==> config.mk <==
export PLATFORM = ihp-sg13g2
export DESIGN_NAME = char_feeder
export DESIGN_NICKNAME = d
export VERILOG_FILES = /design/src/rtl/char_feeder.sv
export SDC_FILE = /design/constraint.sdc
export NUM_CORES = 1
export LEC_CHECK = 0
export ABC_CLOCK_PERIOD_IN_PS = 1200
export BUFFER_PORTS_ARGS = -buffer_cell sg13g2_buf_4
export CORE_ASPECT_RATIO = 1.1
export CORE_MARGIN = 35
export CORE_UTILIZATION = 36
export DETAILED_ROUTE_END_ITERATION = 8
export PLACE_DENSITY = 0.59
export SLEW_MARGIN = 0
export SYNTH_ARGS = -nofsm -noshare
export SYNTH_HDL_FRONTEND = slang
export SYNTH_SLANG_ARGS = --single-unit
==> constraint.sdc <==
create_clock -name clk -period 1.2 [get_ports clk]
set_input_delay 0.06 -clock clk [delete_from_list [all_inputs] [get_ports clk]]
set_output_delay 0.06 -clock clk [all_outputs]
set_load 0.05 [all_outputs]
==> src/rtl/char_feeder.sv <==
// Character feeder: a DEPTH-entry circular FIFO that presents one registered char per clock
// to the identifier FSM, substituting FILL whenever the buffer is empty.
module char_feeder #(
    parameter int         DEPTH = 8,
    parameter logic [7:0] FILL  = 8'h20
) (
    input  logic                     clk,
    input  logic                     reset,
    input  logic                     wr_en,
    input  logic [7:0]               wr_data,
    input  logic                     pause,
    output logic [7:0]               char,
    output logic                     char_vld,
    output logic                     full,
    output logic [$clog2(DEPTH):0]   count,
    output logic                     ovf
);

    localparam int            AW      = $clog2(DEPTH);
    localparam logic [AW:0]   DEPTH_C = (AW + 1)'(DEPTH);

    logic [7:0]    r_mem [DEPTH];
    logic [AW-1:0] r_wr_ptr;
    logic [AW-1:0] r_rd_ptr;
    logic [AW:0]   r_count;
    logic [7:0]    r_char;
    logic          r_char_vld;
    logic          r_ovf;

    logic          w_full;
    logic          w_wr_acc;
    logic          w_wr_drop;
    logic          w_pop;

    // Acceptance and pop both look only at the registered count, so a pop on a full
    // buffer never makes room for a write on the same edge.
    always_comb begin
        w_full    = (r_count == DEPTH_C);
        w_wr_acc  = wr_en && !w_full;
        w_wr_drop = wr_en && w_full;
        w_pop     = !pause && (r_count != '0);
    end

    // NOTE: the storage array has no reset; stale entries are unreachable once the pointers and count are cleared.
    always_ff @(posedge clk) begin
        if (!reset && w_wr_acc) begin
            r_mem[r_wr_ptr] <= wr_data;
        end
    end

    always_ff @(posedge clk) begin
        if (reset) begin
            r_wr_ptr   <= '0;
            r_rd_ptr   <= '0;
            r_count    <= '0;
            r_char     <= FILL;
            r_char_vld <= 1'b0;
            r_ovf      <= 1'b0;
        end else begin
            if (w_wr_acc) begin
                r_wr_ptr <= r_wr_ptr + AW'(1);
            end

            if (w_wr_drop) begin
                r_ovf <= 1'b1;
            end

            // While paused the presented char and read pointer hold.
            if (!pause) begin
                if (w_pop) begin
                    r_char     <= r_mem[r_rd_ptr];
                    r_char_vld <= 1'b1;
                    r_rd_ptr   <= r_rd_ptr + AW'(1);
                end else begin
                    r_char     <= FILL;
                    r_char_vld <= 1'b0;
                end
            end

            case ({w_wr_acc, w_pop})
                2'b10:   r_count <= r_count + (AW + 1)'(1);
                2'b01:   r_count <= r_count - (AW + 1)'(1);
                default: r_count <= r_count;
            endcase
        end
    end

    assign char     = r_char;
    assign char_vld = r_char_vld;
    assign full     = w_full;
    assign count    = r_count;
    assign ovf      = r_ovf;

endmodule

# Yosys cells after proc, flatten, opt, wreduce, memory -nomap -nowiden
# Memory sizes are Yosys's and may differ from the RTL's. A register that Yosys moved wholly into a read port is not among the register bits.
# Cells that the tools add are included.
[word_totals] mem_bits_ro=0 regBits=20 out_inout_bits=15 latch_bits=0 input_bits=12 ramBits=64 mem_count=1
[classes] mux=7 n_bitwise=1 shift=0 multipliers=0 div_mod_pow=0 add_sub_neg=4 magnitude_cmp=0 eq_ne=3 n_reduce_logical=10
[memory_table] name="r_mem" depth=8 width=8 read_ports=1 rd_clocked_by_memory_dff=1 wr=1 line="22" source="logic [7:0] r_mem [DEPTH];"
[ops] op="8-bit 2-to-1 mux" count=1
[ops] op="4-bit one-hot mux with 2 select lines" count=1
[ops] op="3-bit by 1-bit adder with 3-bit output, second input constant" count=2
[ops] op="3-bit 2-to-1 mux" count=2
[ops] op="4-bit by 1-bit adder with 4-bit output, second input constant" count=1
[ops] op="4-bit equality test, second input constant" count=1
[ops] op="1-bit logical AND" count=4
[ops] op="4-bit nonzero test" count=1
[ops] op="4-bit by 1-bit subtractor with 4-bit output, second input constant" count=1
[ops] op="1-bit zero test" count=3
[ops] op="1-bit 2-to-1 mux" count=3
[ops] op="2-bit by 1-bit equality test with 1-bit output, second input constant" count=1
[ops] op="2-bit equality test, second input constant" count=1
[ops] op="2-bit AND reduction" count=1
[ops] op="2-bit nonzero test" count=1
[ops] op="1-bit inverter" count=1

# Depth between registers and ports, before layout
# Gate-level depths: netlist of run 1.
[depth] depth_word=6 ltp_mapped=6 depth_no_buf=4

# Worst setup path before layout of run 1
# No wires, ideal clock.
[synth_timing] kind="register to register" from="reg r_count[1], in the netlist count[1]" to="reg r_wr_ptr[0]" path_stages_with_launch=6 n_path_buf=1 slack_ns=-0.023 setup_ns=0.126 synth_period_minus_slack_ns=1.223 t_arrival_ns=1.097 cell_sequence="dfrbpq_1 -> buf_8 -> nor3_2 -> and2_1 -> or2_1 -> a21oi_1"
[synth_via] elab_chain_cells=3
[synth_lines] item="start, declared" line="25" source="logic [AW:0] r_count;"
[synth_lines] item="start signal, assigned" line="81" source="2'b10: r_count <= r_count + (AW + 1)'(1);"
[synth_lines] item="start signal, assigned" line="82" source="2'b01: r_count <= r_count - (AW + 1)'(1);"
[synth_lines] item="start signal, assigned" line="83" source="default: r_count <= r_count;"
[synth_lines] item="4-bit equality test" line="38" source="w_full = (r_count == DEPTH_C);"
[synth_lines] item="via full" line="14" source="output logic full,"
[synth_lines] item="1-bit zero test" line="39" source="w_wr_acc = wr_en && !w_full;"
[synth_lines] item="1-bit logical AND" line="39"
[synth_lines] item="end signal, assigned" line="61" source="r_wr_ptr <= r_wr_ptr + AW'(1);"
[synth_lines] item="end, declared" line="23" source="logic [AW-1:0] r_wr_ptr;"
# The timed path passes the listed nets, and every way through them passes these cells.
# A chain may end at the register's enable or synchronous reset.

==> results by group, run 1 <==
Power
  • Clk pwr share: between 30% and 40%
  • Reg power frac: 55.1%
  • Pint: 6.75 mW
  • Leakage power: between 700 and 800 nW
  • Pwr Density: approximately 840 nW/um2
  • Sw frac: 16.1%
  • Switching power total: between 1 and 1.5 mW
  • Gate power share: 8.5%
  • Peak VDD IR: roughly 18 mV

Placed design
  • GP Congestion: around 0.48
  • Port Buffer Count: 26
  • Dpl hpwl: 9.27 mm
  • Pre-CTS setup slack: 0.0979 ns

STA
  • Final hold violations: 0
  • Period utilization: 91.0%
  • Rel. slew slack: 88.0%
  • RSZ-0062 raised after global routing: no
  • Clock Skew: 0.00490 ns
  • Worst Max-Slew Pin Slew: between 0.3 and 0.4 ns
  • Max-fanout violation count: 1
  • Setup violations, final: 0
  • Min Tclk post-route: 1.09 ns
  • Setup_tns: 0 ns
  • Hold slack: 0.183 ns
  • Final Worst Setup Slack: ~0.11 ns
  • Fmax: just over 900 MHz
  • Slew Viols, Final: 0

CTS
  • Num CTS Buffers: 17
  • Clock Latency Late Sink: slightly below 0.3 ns
  • CTS tree: built
  • Clock Root Buffer: buf_8
  • Sinks on Clock Net: 87
  • Post-CTS Resized: 0
  • Clock transition at path regs: about 0.030 ns
  • Htree depth: 4
  • Clk buf depth: 2

Logic synthesis
  • Post-Synthesis Cells: slightly above 300
  • Ys Warns: 1
  • Area leader, netlist: dfrbpq_1
  • Most used DFF post-synth: dfrbpq_1
  • Seq cells post-synth: 87
  • Area fraction of the dominant cell type after synthesis: 57.3%
  • Synth unique cells: 33
  • Avg Inst Size Synth: 24.3 um2
  • Syn Std Cell Area: between 7000 and 8000 um2
  • Top post-synthesis cells by area: dfrbpq_1 57%, mux2_1 23%, mux4_1 4.1%, nor2_1 1.5%, a22oi_1 1.3%
  • Register area share after synthesis: a little under three fifths

Floorplanning
  • Tapcells: 0
  • I/O pins: 27
  • Starting Density: 36.9%
  • Die area: between 40000 and 50000 um2
  • Die H: between 200 and 250 um
  • Core box area: between 20000 and 25000 um2
  • Std cell rows: 39
  • Die width: between 200 and 250 um

Layout
  • Reg area: around 4300 um2
  • Fraction of layout instances using a drive strength above 1: ~14%
  • Fillers: around 1200
  • Area occupied by multi-input gates: 2900 um2
  • Diodes inserted: 0
  • Fin util: a little under half
  • Nets: around 470
  • P&R area growth vs syn: 27.9%

GRT
  • Largest net degree at the start of global routing: 17
  • GR Util All Layers: 3.91%
  • First-pass GRT wire length: around 20 mm
  • Vias in the first global route: slightly below 3000
  • Initial antenna violation count: 0
  • Grt ovf: 0

Routing
  • Final WL: around 13 mm
  • Post-route ant nets: 0
  • Metal4 routed WL: about 80 um
  • Metal2 WL: a little under 7 mm
  • Residual DRC: 0
  • Initial DRC Count: about 140
  • TritonRoute pass-1 iters: 4
  • Metal3 Routed Length: roughly 5.8 mm
  • Wirelength per Cell: about 27 um
  • Via density: 5.52
  • Via count: about 2600

Hold path
  • Worst hold stages: 4
  • Min-Delay Path Class: in -> reg

Outcome
  • Failing checks: fanout limit
  • Outcome: complete, but fails checks

Setup path
  • Nature of the critical path endpoint: flop
  • CP Class: reg -> reg
  • Startpoint types: flop
  • Critical path peak fanout: 8
  • Critical path required time: between 1 and 1.5 ns
  • R2R cell count: 5
  • R2R setup slack: between 0.1 and 0.15 ns
  • Worst EP arrival: 1.27 ns

Flow run
  • Max_cap viols: 0
==> critical path, stage by stage, from the launching register on <==
cell and delay, ns:
dfrbpq_1 0.29, buf_1 0.18, mux2_1 0.19, mux4_1 0.19
a22oi_1 0.09, inv_1 0.04
==> registers in the layout, indices dropped and copies added, names as in the netlist, named ones only <==
name / count
count: 4
char: 8
ovf: 1
r_wr_ptr: 3
r_mem: 64
r_rd_ptr: 3
char_vld: 1
==> final cells by class <==
type / instances / area share [%]
clock buffers: 17 / 7.87
clock inverters: 9 / 0.515
inverters: 12 / 0.686
multi-input cells: 189 / 30.4
flip-flops and latches: 87 / 44.8
tie cells: 87 / 6.63
repair buffers: 68 / 9.07
==> final timing paths <==
check	startpoint	end
worst max-delay path	flop	char[6]
worst min-delay path	pause	count[1]
worst max register to register	flop	char[6]
worst min register to register	char[6]	char[6]
==> cell usage after synthesis (2+ instances only) <==
cell and instances:
a221oi_1 2, nor4_1 2, a21o_1 2, buf_4 5, nor2b_1 6, nor2_1 15, nand2_2 4, buf_8 3
mux2_1 94, a21oi_1 10, inv_1 12, a21oi_2 3, a22oi_1 9, nor3_1 5, buf_2 3, buf_1 6
nand3b_1 3, nor3_2 2, xnor2_1 4, nand2_1 2, or2_1 2, o21ai_1 5, dfrbpq_1 87, mux4_1 8
nand3_1 4
==> per-layer routing <==
layer / track usage (%) / part of all wire (%) / up-vias
Metal2: 9.42 / 54 / 1156
Metal1: - / - / 1409
Metal4: 0.0191 / 0.63 / 0
Metal3: 6.49 / 46 / 23
Metal5: 0 / 0 / -
==> metrics by stage <==
stage / std cells / power, mW / instance area, um2
after floorplan: 392 / 4.94 / 8070
after global placement: 432 / 5.11 / 8550
after detailed placement: 432 / 5.13 / 8550
after CTS: 468 / 8.11 / 9510
after global routing: 469 / 8.29 / 9520
final: 469 / 8.04 / 9520
==> kinds of logic (layout without fill, tap and decap cells) <==
kind of cell | Yosys count | in the layout | synth area share, %
multiplexers | 102 | 102 | 27.0
flip-flops | 87 | 87 | 57.3
AND/OR/NAND/NOR | 51 | 51 | 6.46
AO/OA/AOI/OAI | 31 | 31 | 4.46
buffers and inverters | 29 | 106 | 3.75
XOR/XNOR | 5 | 5 | 0.975
other | 1 | 87 | 0.0975
==> what timing repair did <==
item                       in CTS  in global routing
setup buffers                   0                  1
setup endpoints to repair       0                  1
hold buffers                   10                  0
hold endpoints to repair       66                  0
==> placed cells by master, fill, tap and decap left out, types with 8 or more instances in the layout <==
cell and count:
inv_1 21, buf_1 20, mux2_1 94, nor2_1 15
a22oi_1 9, mux4_1 8, a21oi_1 10, tiehi 87
dlygate4sd3_1 10, buf_4 28, dfrbpq_1 87, buf_16 16
==> power groups by stage <==
stage	Combinational, mW	Clock [mW]	Sequential [mW]
2_1_floorplan	0.475	0	4.46
3_3_place_gp	0.654	0	4.46
3_5_place_dp	0.661	0	4.47
4_1_cts	0.687	2.99	4.43
5_1_grt	0.745	3.09	4.45
6_report	0.686	2.92	4.43
Note: power is estimated with default switching activity, not from simulation.
==> run 2, diff against run 1 <==
==> constraint.sdc (replaced) <==
create_clock -name clk -period 1.2 [get_ports clk]
set_input_delay 0.36 -clock clk [delete_from_list [all_inputs] [get_ports clk]]
set_output_delay 0.36 -clock clk [all_outputs]
set_load 0.05 [all_outputs]
==> run 2 against run 1 <==
  * The run still ends with fanout limit unresolved
  * Flip-flop and latch count did not move
  * Global-route usage about the same
  * Design area unchanged
  * Die area unchanged
  * First-iteration DRC count decreased by 55%
  * Via count is 1.3% lower
  * Fmax is 8.9% lower
  * Critical path depth shrank 2
  * Highest routed layer unchanged
  * Hold slack gained 0.088 ns
  * Sequential share of layout area up 0.076 points
  * Power up 0.67%
==> results by group, run 2 (synthesis results as in run 1) <==
Flow run
  • Max_cap viols: 0 (unchanged)

Routing
  • Initial DRC Count: 61 (-55%)
  • TritonRoute pass-1 iters: 4 (unchanged)
  • Via count: 2554 (-1.3%)
  • Post-route ant nets: 0 (unchanged)
  • Residual DRC: 0 (unchanged)
  • Via density: 5.45 (-1.3%)
  • Wirelength per Cell: 26.5 um (-1.7%)
  • Final WL: 12.4 mm (-1.7%)

CTS
  • Hold-fix buffers, CTS: 0 (-10)
  • Clock Latency Late Sink: 0.31 ns (+0.02 ns)
  • CTS tree: built
  • Num CTS Buffers: 17 (unchanged)
  • Clock Root Buffer: buf_8
  • Htree depth: 4 (unchanged)
  • Clk buf depth: 2 (unchanged)
  • Sinks on Clock Net: 87 (unchanged)
  • Clock transition at path regs: 0.03 ns (about the same)

Floorplanning
  • Starting Density: 36.9% (unchanged)
  • Die width: 207 um (unchanged)
  • Core box area: 20200 um2 (unchanged)
  • I/O pins: 27 (unchanged)
  • Std cell rows: 39 (unchanged)
  • Die H: 221 um (unchanged)
  • Die area: 45700 um2 (unchanged)
  • Tapcells: 0 (unchanged)

Layout
  • Commonest non-fill, non-tap cell in the layout: mux2_1
  • Largest Register: r_mem
  • Nets: 468 (-1.3%)
  • Max FFs per register: 64 (unchanged)
  • Cell Count, Final, Fillers Out: 469 (unchanged)
  • Leading cell types in the layout, fill and taps excluded: 94 x mux2_1, 87 x tiehi, 83 x dfrbpq_1
  • Fraction of layout instances using a drive strength above 1: 16.8% (+2.6 points)
  • Diodes inserted: 0 (unchanged)
  • P&R area growth vs syn: 27.9% (unchanged)

STA
  • Setup violations, final: 0 (unchanged)
  • Clock Skew: 0.0251 ns (+0.0202 ns)
  • Max-fanout violation count: 1 (unchanged)
  • Min Tclk post-route: 1.20 ns (+0.106 ns)
  • Final hold violations: 0 (unchanged)
  • Period utilization: 99.8% (+8.8 points)
  • Rel. slew slack: 82.4% (-5.6 points)
  • Final Worst Setup Slack: 0.00250 ns (-0.106 ns)
  • Fmax: 835 MHz (-8.9%)
  • Setup_tns: 0 ns (unchanged)
  • Slew Viols, Final: 0 (unchanged)
  • Worst Max-Slew Pin Slew: 0.442 ns (+0.141 ns)
  • RSZ-0062 raised after global routing: yes

Power
  • Total power: 8.09 mW (+0.67%)
  • Leakage power: 734 nW (+0.63%)
  • Peak VDD IR: 6.38 mV (-65%)
  • Clk pwr share: 37.1% (+0.7 points)
  • Reg power frac: 54.8% (-0.3 points)
  • Gate power share: 8.1% (-0.4 points)
  • Pint: 6.79 mW (+0.61%)
  • Pwr Density: 850 nW/um2 (+0.67%)
  • Switching power total: 1.30 mW (+1.0%)
  • Sw frac: 16.1% (+0.054 points)

GRT
  • Vias in the first global route: 2847 (-3.5%)
  • First-pass GRT wire length: 19.3 mm (-3.2%)
  • Initial antenna violation count: 0 (unchanged)
  • Grt ovf: 0 (unchanged)
  • GR Util All Layers: 3.87% (-0.040 points)
  • Largest net degree at the start of global routing: 17 (unchanged)

Placed design
  • Pre-CTS setup slack: 0.00384 ns (-0.0941 ns)
  • Dpl hpwl: 9.14 mm (-1.3%)
  • Dpl cells: 433 (+0.23%)
  • Port Buffer Count: 26 (unchanged)
  • GP Congestion: 0.484 (+0.23%)

Setup path
  • Critical path required time: 0.84 ns (-0.54 ns)
  • R2R setup slack: 0.07 ns (-0.04 ns)
  • Nature of the critical path endpoint: output port
  • Startpoint types: flop
  • Critical path peak fanout: 4 (-4)
  • CP Class: reg -> out
  • Worst EP arrival: 0.84 ns (-0.43 ns)

Hold path
  • Min-Delay Path Class: in -> reg

Outcome
  • Outcome: complete, but fails checks
  • Failing checks: fanout limit
## run 2: cell types whose count changed in the layout (fill, tap and decap cells not counted), sizes merged
cell / change
buf: +10
dlygate4sd3: -10
## run 2: cell type report
| cell class | count | area (um2) |
|---|---|---|
| fill | 1127 | 10600 |
| tie | 87 | 631 |
| sequential | 87 | 4270 |
| clock buffer | 23 | 793 |
| clock inverter | 9 | 49.0 |
| multi-input combinational | 189 | 2900 |
| timing repair buffer | 62 | 813 |
| inverter | 12 | 65.3 |
## run 2: stage by stage
step / util, % / hold slack (ns) / cell area, um2
6_report: 47.2 / 0.270 / 9520
3_3_place_gp: 42.7 / 0.277 / 8620
5_1_grt: 47.2 / 0.195 / 9520
4_1_cts: 47.1 / 0.256 / 9500
3_5_place_dp: 42.7 / 0.297 / 8620
2_1_floorplan: - / 0.293 / 8070
## run 2: routing by layer
layer / routed length, um / global-route usage, % / vias to the layer above
Metal5: 0 / 0 / -
Metal4: 107 / 0 / 0
Metal3: 5640 / 6.47 / 16
Metal2: 6700 / 9.28 / 1128
Metal1: - / - / 1410
## run 2: worst paths after layout
check        startpoint     endpoint  depth (start not counted)
max            count[2]         full                          3
min          wr_data[0]  r_mem[6][0]                          2
max reg2reg    count[2]  r_mem[4][3]                          6
min reg2reg         ovf          ovf                          2
## run 2: repair_timing
| action | in CTS | in global routing |
|---|---|---|
| setup buffers | 4 | 1 |
| gates cloned | 0 | 0 |
| pin swaps | 2 | 0 |
| resized for setup | 4 | 4 |
| endpoints found under the setup margin | 3 | 16 |
## run 2: critical path, stage by stage, from the launching register on
cell and delay [ns]:
dfrbpq_2 0.20, nor3_2 0.12, and2_2 0.14, buf_8 0.09
## run 2: power by group through the flow
stage / clock [mW] / combinational (mW) / sequential [mW]
global route: 3.22 / 0.716 / 4.46
global placement: 0 / 0.639 / 4.47
finish: 3.01 / 0.652 / 4.43
floorplan: 0 / 0.475 / 4.46
detailed placement: 0 / 0.648 / 4.47
CTS: 3.07 / 0.656 / 4.44
==> run 3, diff against run 2 <==
--- a/config.mk
+++ b/config.mk
@@ -12,6 +12,7 @@
 export CORE_UTILIZATION = 36
 export DETAILED_ROUTE_END_ITERATION = 8
 export PLACE_DENSITY = 0.59
+export REMOVE_ABC_BUFFERS = 1
 export SLEW_MARGIN = 0
 export SYNTH_ARGS = -nofsm -noshare
 export SYNTH_HDL_FRONTEND = slang
==> run 3 against run 2 <==
  * The run still ends with fanout limit unresolved
  * Critical endpoint unchanged
  * Global-route usage fell by 0.098 points
  * Routed wire length decreased by 1.1%
  * Cell count down 1.1%
  * Hold slack lost 0.028 ns
  * Largest cell class unchanged
  * Non-clock buffer count rose by 1
  * Flip-flop and latch count is the same
  * Largest power group unchanged
==> results by group, run 3 (synthesis results as in run 1) <==
STA
  • Hold slack: 0.243 ns (-0.0276 ns)
  • Final hold violations: 0 (unchanged)
  • Max-fanout violation count: 1 (unchanged)
  • Setup violations, final: 0 (unchanged)
  • Setup_tns: 0 ns (unchanged)
  • RSZ-0062 raised after global routing: yes
  • Period utilization: 99.7% (-0.13 points)
  • Rel. slew slack: 85.9% (+3.5 points)
  • Worst Max-Slew Pin Slew: 0.355 ns (-0.0878 ns)
  • Slew Viols, Final: 0 (unchanged)
  • Clock Skew: 0.00770 ns (-0.0174 ns)
  • Min Tclk post-route: 1.20 ns (-0.00159 ns)
  • Fmax: 836 MHz (+0.13%)

Floorplanning
  • Starting Density: 36.9% (unchanged)
  • I/O pins: 27 (unchanged)
  • Die H: 221 um (unchanged)
  • Core box area: 20200 um2 (unchanged)
  • Die area: 45700 um2 (unchanged)
  • Tapcells: 0 (unchanged)
  • Die width: 207 um (unchanged)
  • Std cell rows: 39 (unchanged)

Placed design
  • Post-DP Area: 8640 um2 (+0.23%)
  • Dpl cells: 433 (unchanged)
  • GP Congestion: 0.480 (-0.72%)
  • Port Buffer Count: 26 (unchanged)
  • Dpl hpwl: 8.84 mm (-3.3%)

Setup path
  • Slowest CP cell: dfrbpq_2
  • Worst EP arrival: 0.84 ns (about the same)
  • Nature of the critical path endpoint: output port
  • CP max stage delay: 0.19 ns (about the same)
  • Crit path cell chain: nor3_2 -> and2_2 -> buf_8
  • Startpoint types: flop
  • Worst Path Buf+Inv: 1 (unchanged)
  • Critical path required time: 0.84 ns (about the same)
  • CP Class: reg -> out
  • Worst path top cell family by delay: simple AND/OR/NAND/NOR gates
  • Critical path peak fanout: 3 (-1)

Routing
  • Post-route ant nets: 0 (unchanged)
  • Residual DRC: 0 (unchanged)
  • Initial DRC Count: 91 (+49%)
  • Wirelength per Cell: 26.5 um (about the same)
  • Metal4 routed WL: 22 um (-79%)
  • Metal2 WL: 6.69 mm (-0.15%)
  • Final WL: 12.3 mm (-1.1%)
  • Via density: 5.41 (-0.66%)
  • Metal3 Routed Length: 5.59 mm (-0.82%)
  • TritonRoute pass-1 iters: 4 (unchanged)
  • Via count: 2510 (-1.7%)
  • DR top layer: Metal4

Layout
  • Fraction of layout instances using a drive strength above 1: 16.8% (-0.034 points)
  • Largest Register: r_mem
  • P&R area growth vs syn: 27.8% (about the same)
  • Max FFs per register: 64 (unchanged)
  • Cell Count, Final, Fillers Out: 464 (-1.1%)
  • Leading cell types in the layout, fill and taps excluded: 94 x mux2_1, 87 x tiehi, 84 x dfrbpq_1
  • Diodes inserted: 0 (unchanged)
  • Final non-filler cell area: 9510 um2 (about the same)
  • Commonest non-fill, non-tap cell in the layout: mux2_1
  • Nets: 469 (+0.21%)

CTS
  • Clock Latency Late Sink: 0.30 ns (about the same)
  • Num CTS Buffers: 17 (unchanged)
  • Hold-fix buffers, CTS: 0 (unchanged)
  • Clock transition at path regs: 0.03 ns (about the same)
  • Clk buf depth: 2 (unchanged)
  • CTS tree: built
  • Clock Root Buffer: buf_8
  • Sinks on Clock Net: 87 (unchanged)
  • Htree depth: 4 (unchanged)

GRT
  • GR Util All Layers: 3.77% (-0.098 points)
  • First-pass GRT wire length: 18.8 mm (-2.5%)
  • Largest net degree at the start of global routing: 17 (unchanged)
  • Initial antenna violation count: 0 (unchanged)
  • Grt ovf: 0 (unchanged)
  • Vias in the first global route: 2741 (-3.7%)

Hold path
  • Min-Delay Path Class: in -> reg

Outcome
  • Failing checks: fanout limit
  • Outcome: complete, but fails checks

Power
  • Pwr Density: 844 nW/um2 (-0.73%)
  • Leakage power: 731 nW (-0.48%)
  • Total power: 8.03 mW (-0.76%)
  • Peak VDD IR: 11.2 mV (+75%)

Flow run
  • Max_cap viols: 0 (unchanged)
run 3: cell count changes in the layout (fill, tap and decap cells not counted), sizes merged:
cell,delta
buf,-5
run 3: layout make-up:
cell class / count / area [um2]
Clock buffer: 17 / 749
Clock inverter: 9 / 49.0
Fill cell: 1146 / 10700
Inverter: 12 / 65.3
Multi-Input combinational cell: 189 / 2900
Sequential cell: 87 / 4270
Tie cell: 87 / 631
Timing Repair Buffer: 63 / 855
run 3: worst paths after layout:
kind / from / cells after the start / end / slack (ns)
worst min register to register: ovf / 2 / ovf / 0.29
worst max register to register: count[2] / 7 / r_mem[7][3] / 0.06
worst min-delay path: reset / 2 / r_rd_ptr[1] / 0.24
worst max-delay path: count[2] / 3 / full / 0.004
run 3: repair_timing:
| item | in CTS | in global routing |
|---|---|---|
| resized for setup | 8 | 3 |
| pin swaps | 2 | 2 |
| endpoints found under the setup margin | 4 | 28 |
| setup buffers | 2 | 3 |
run 3: power breakdown:
group          internal [mW]  total (mW)  switching (mW)
clock network           2.02        2.93           0.913
logic                  0.401       0.667           0.266
registers               4.32        4.43           0.110
total                   6.74        8.03            1.29
run 3: layer usage:
metal,up-vias,GRT usage (%)
Metal3,8,6.30
Metal1,1396,-
Metal5,-,0
Metal4,0,0
Metal2,1106,9.06
run 3: through the flow:
stage / util, % / setup WS [ns]
final: 47.2 / 0.00409
after global placement: 42.8 / 0.0563
after CTS: 47.0 / -0.0205
after floorplan: - / -0.103
after global routing: 47.2 / -0.0713
after detailed placement: 42.8 / 0.0287
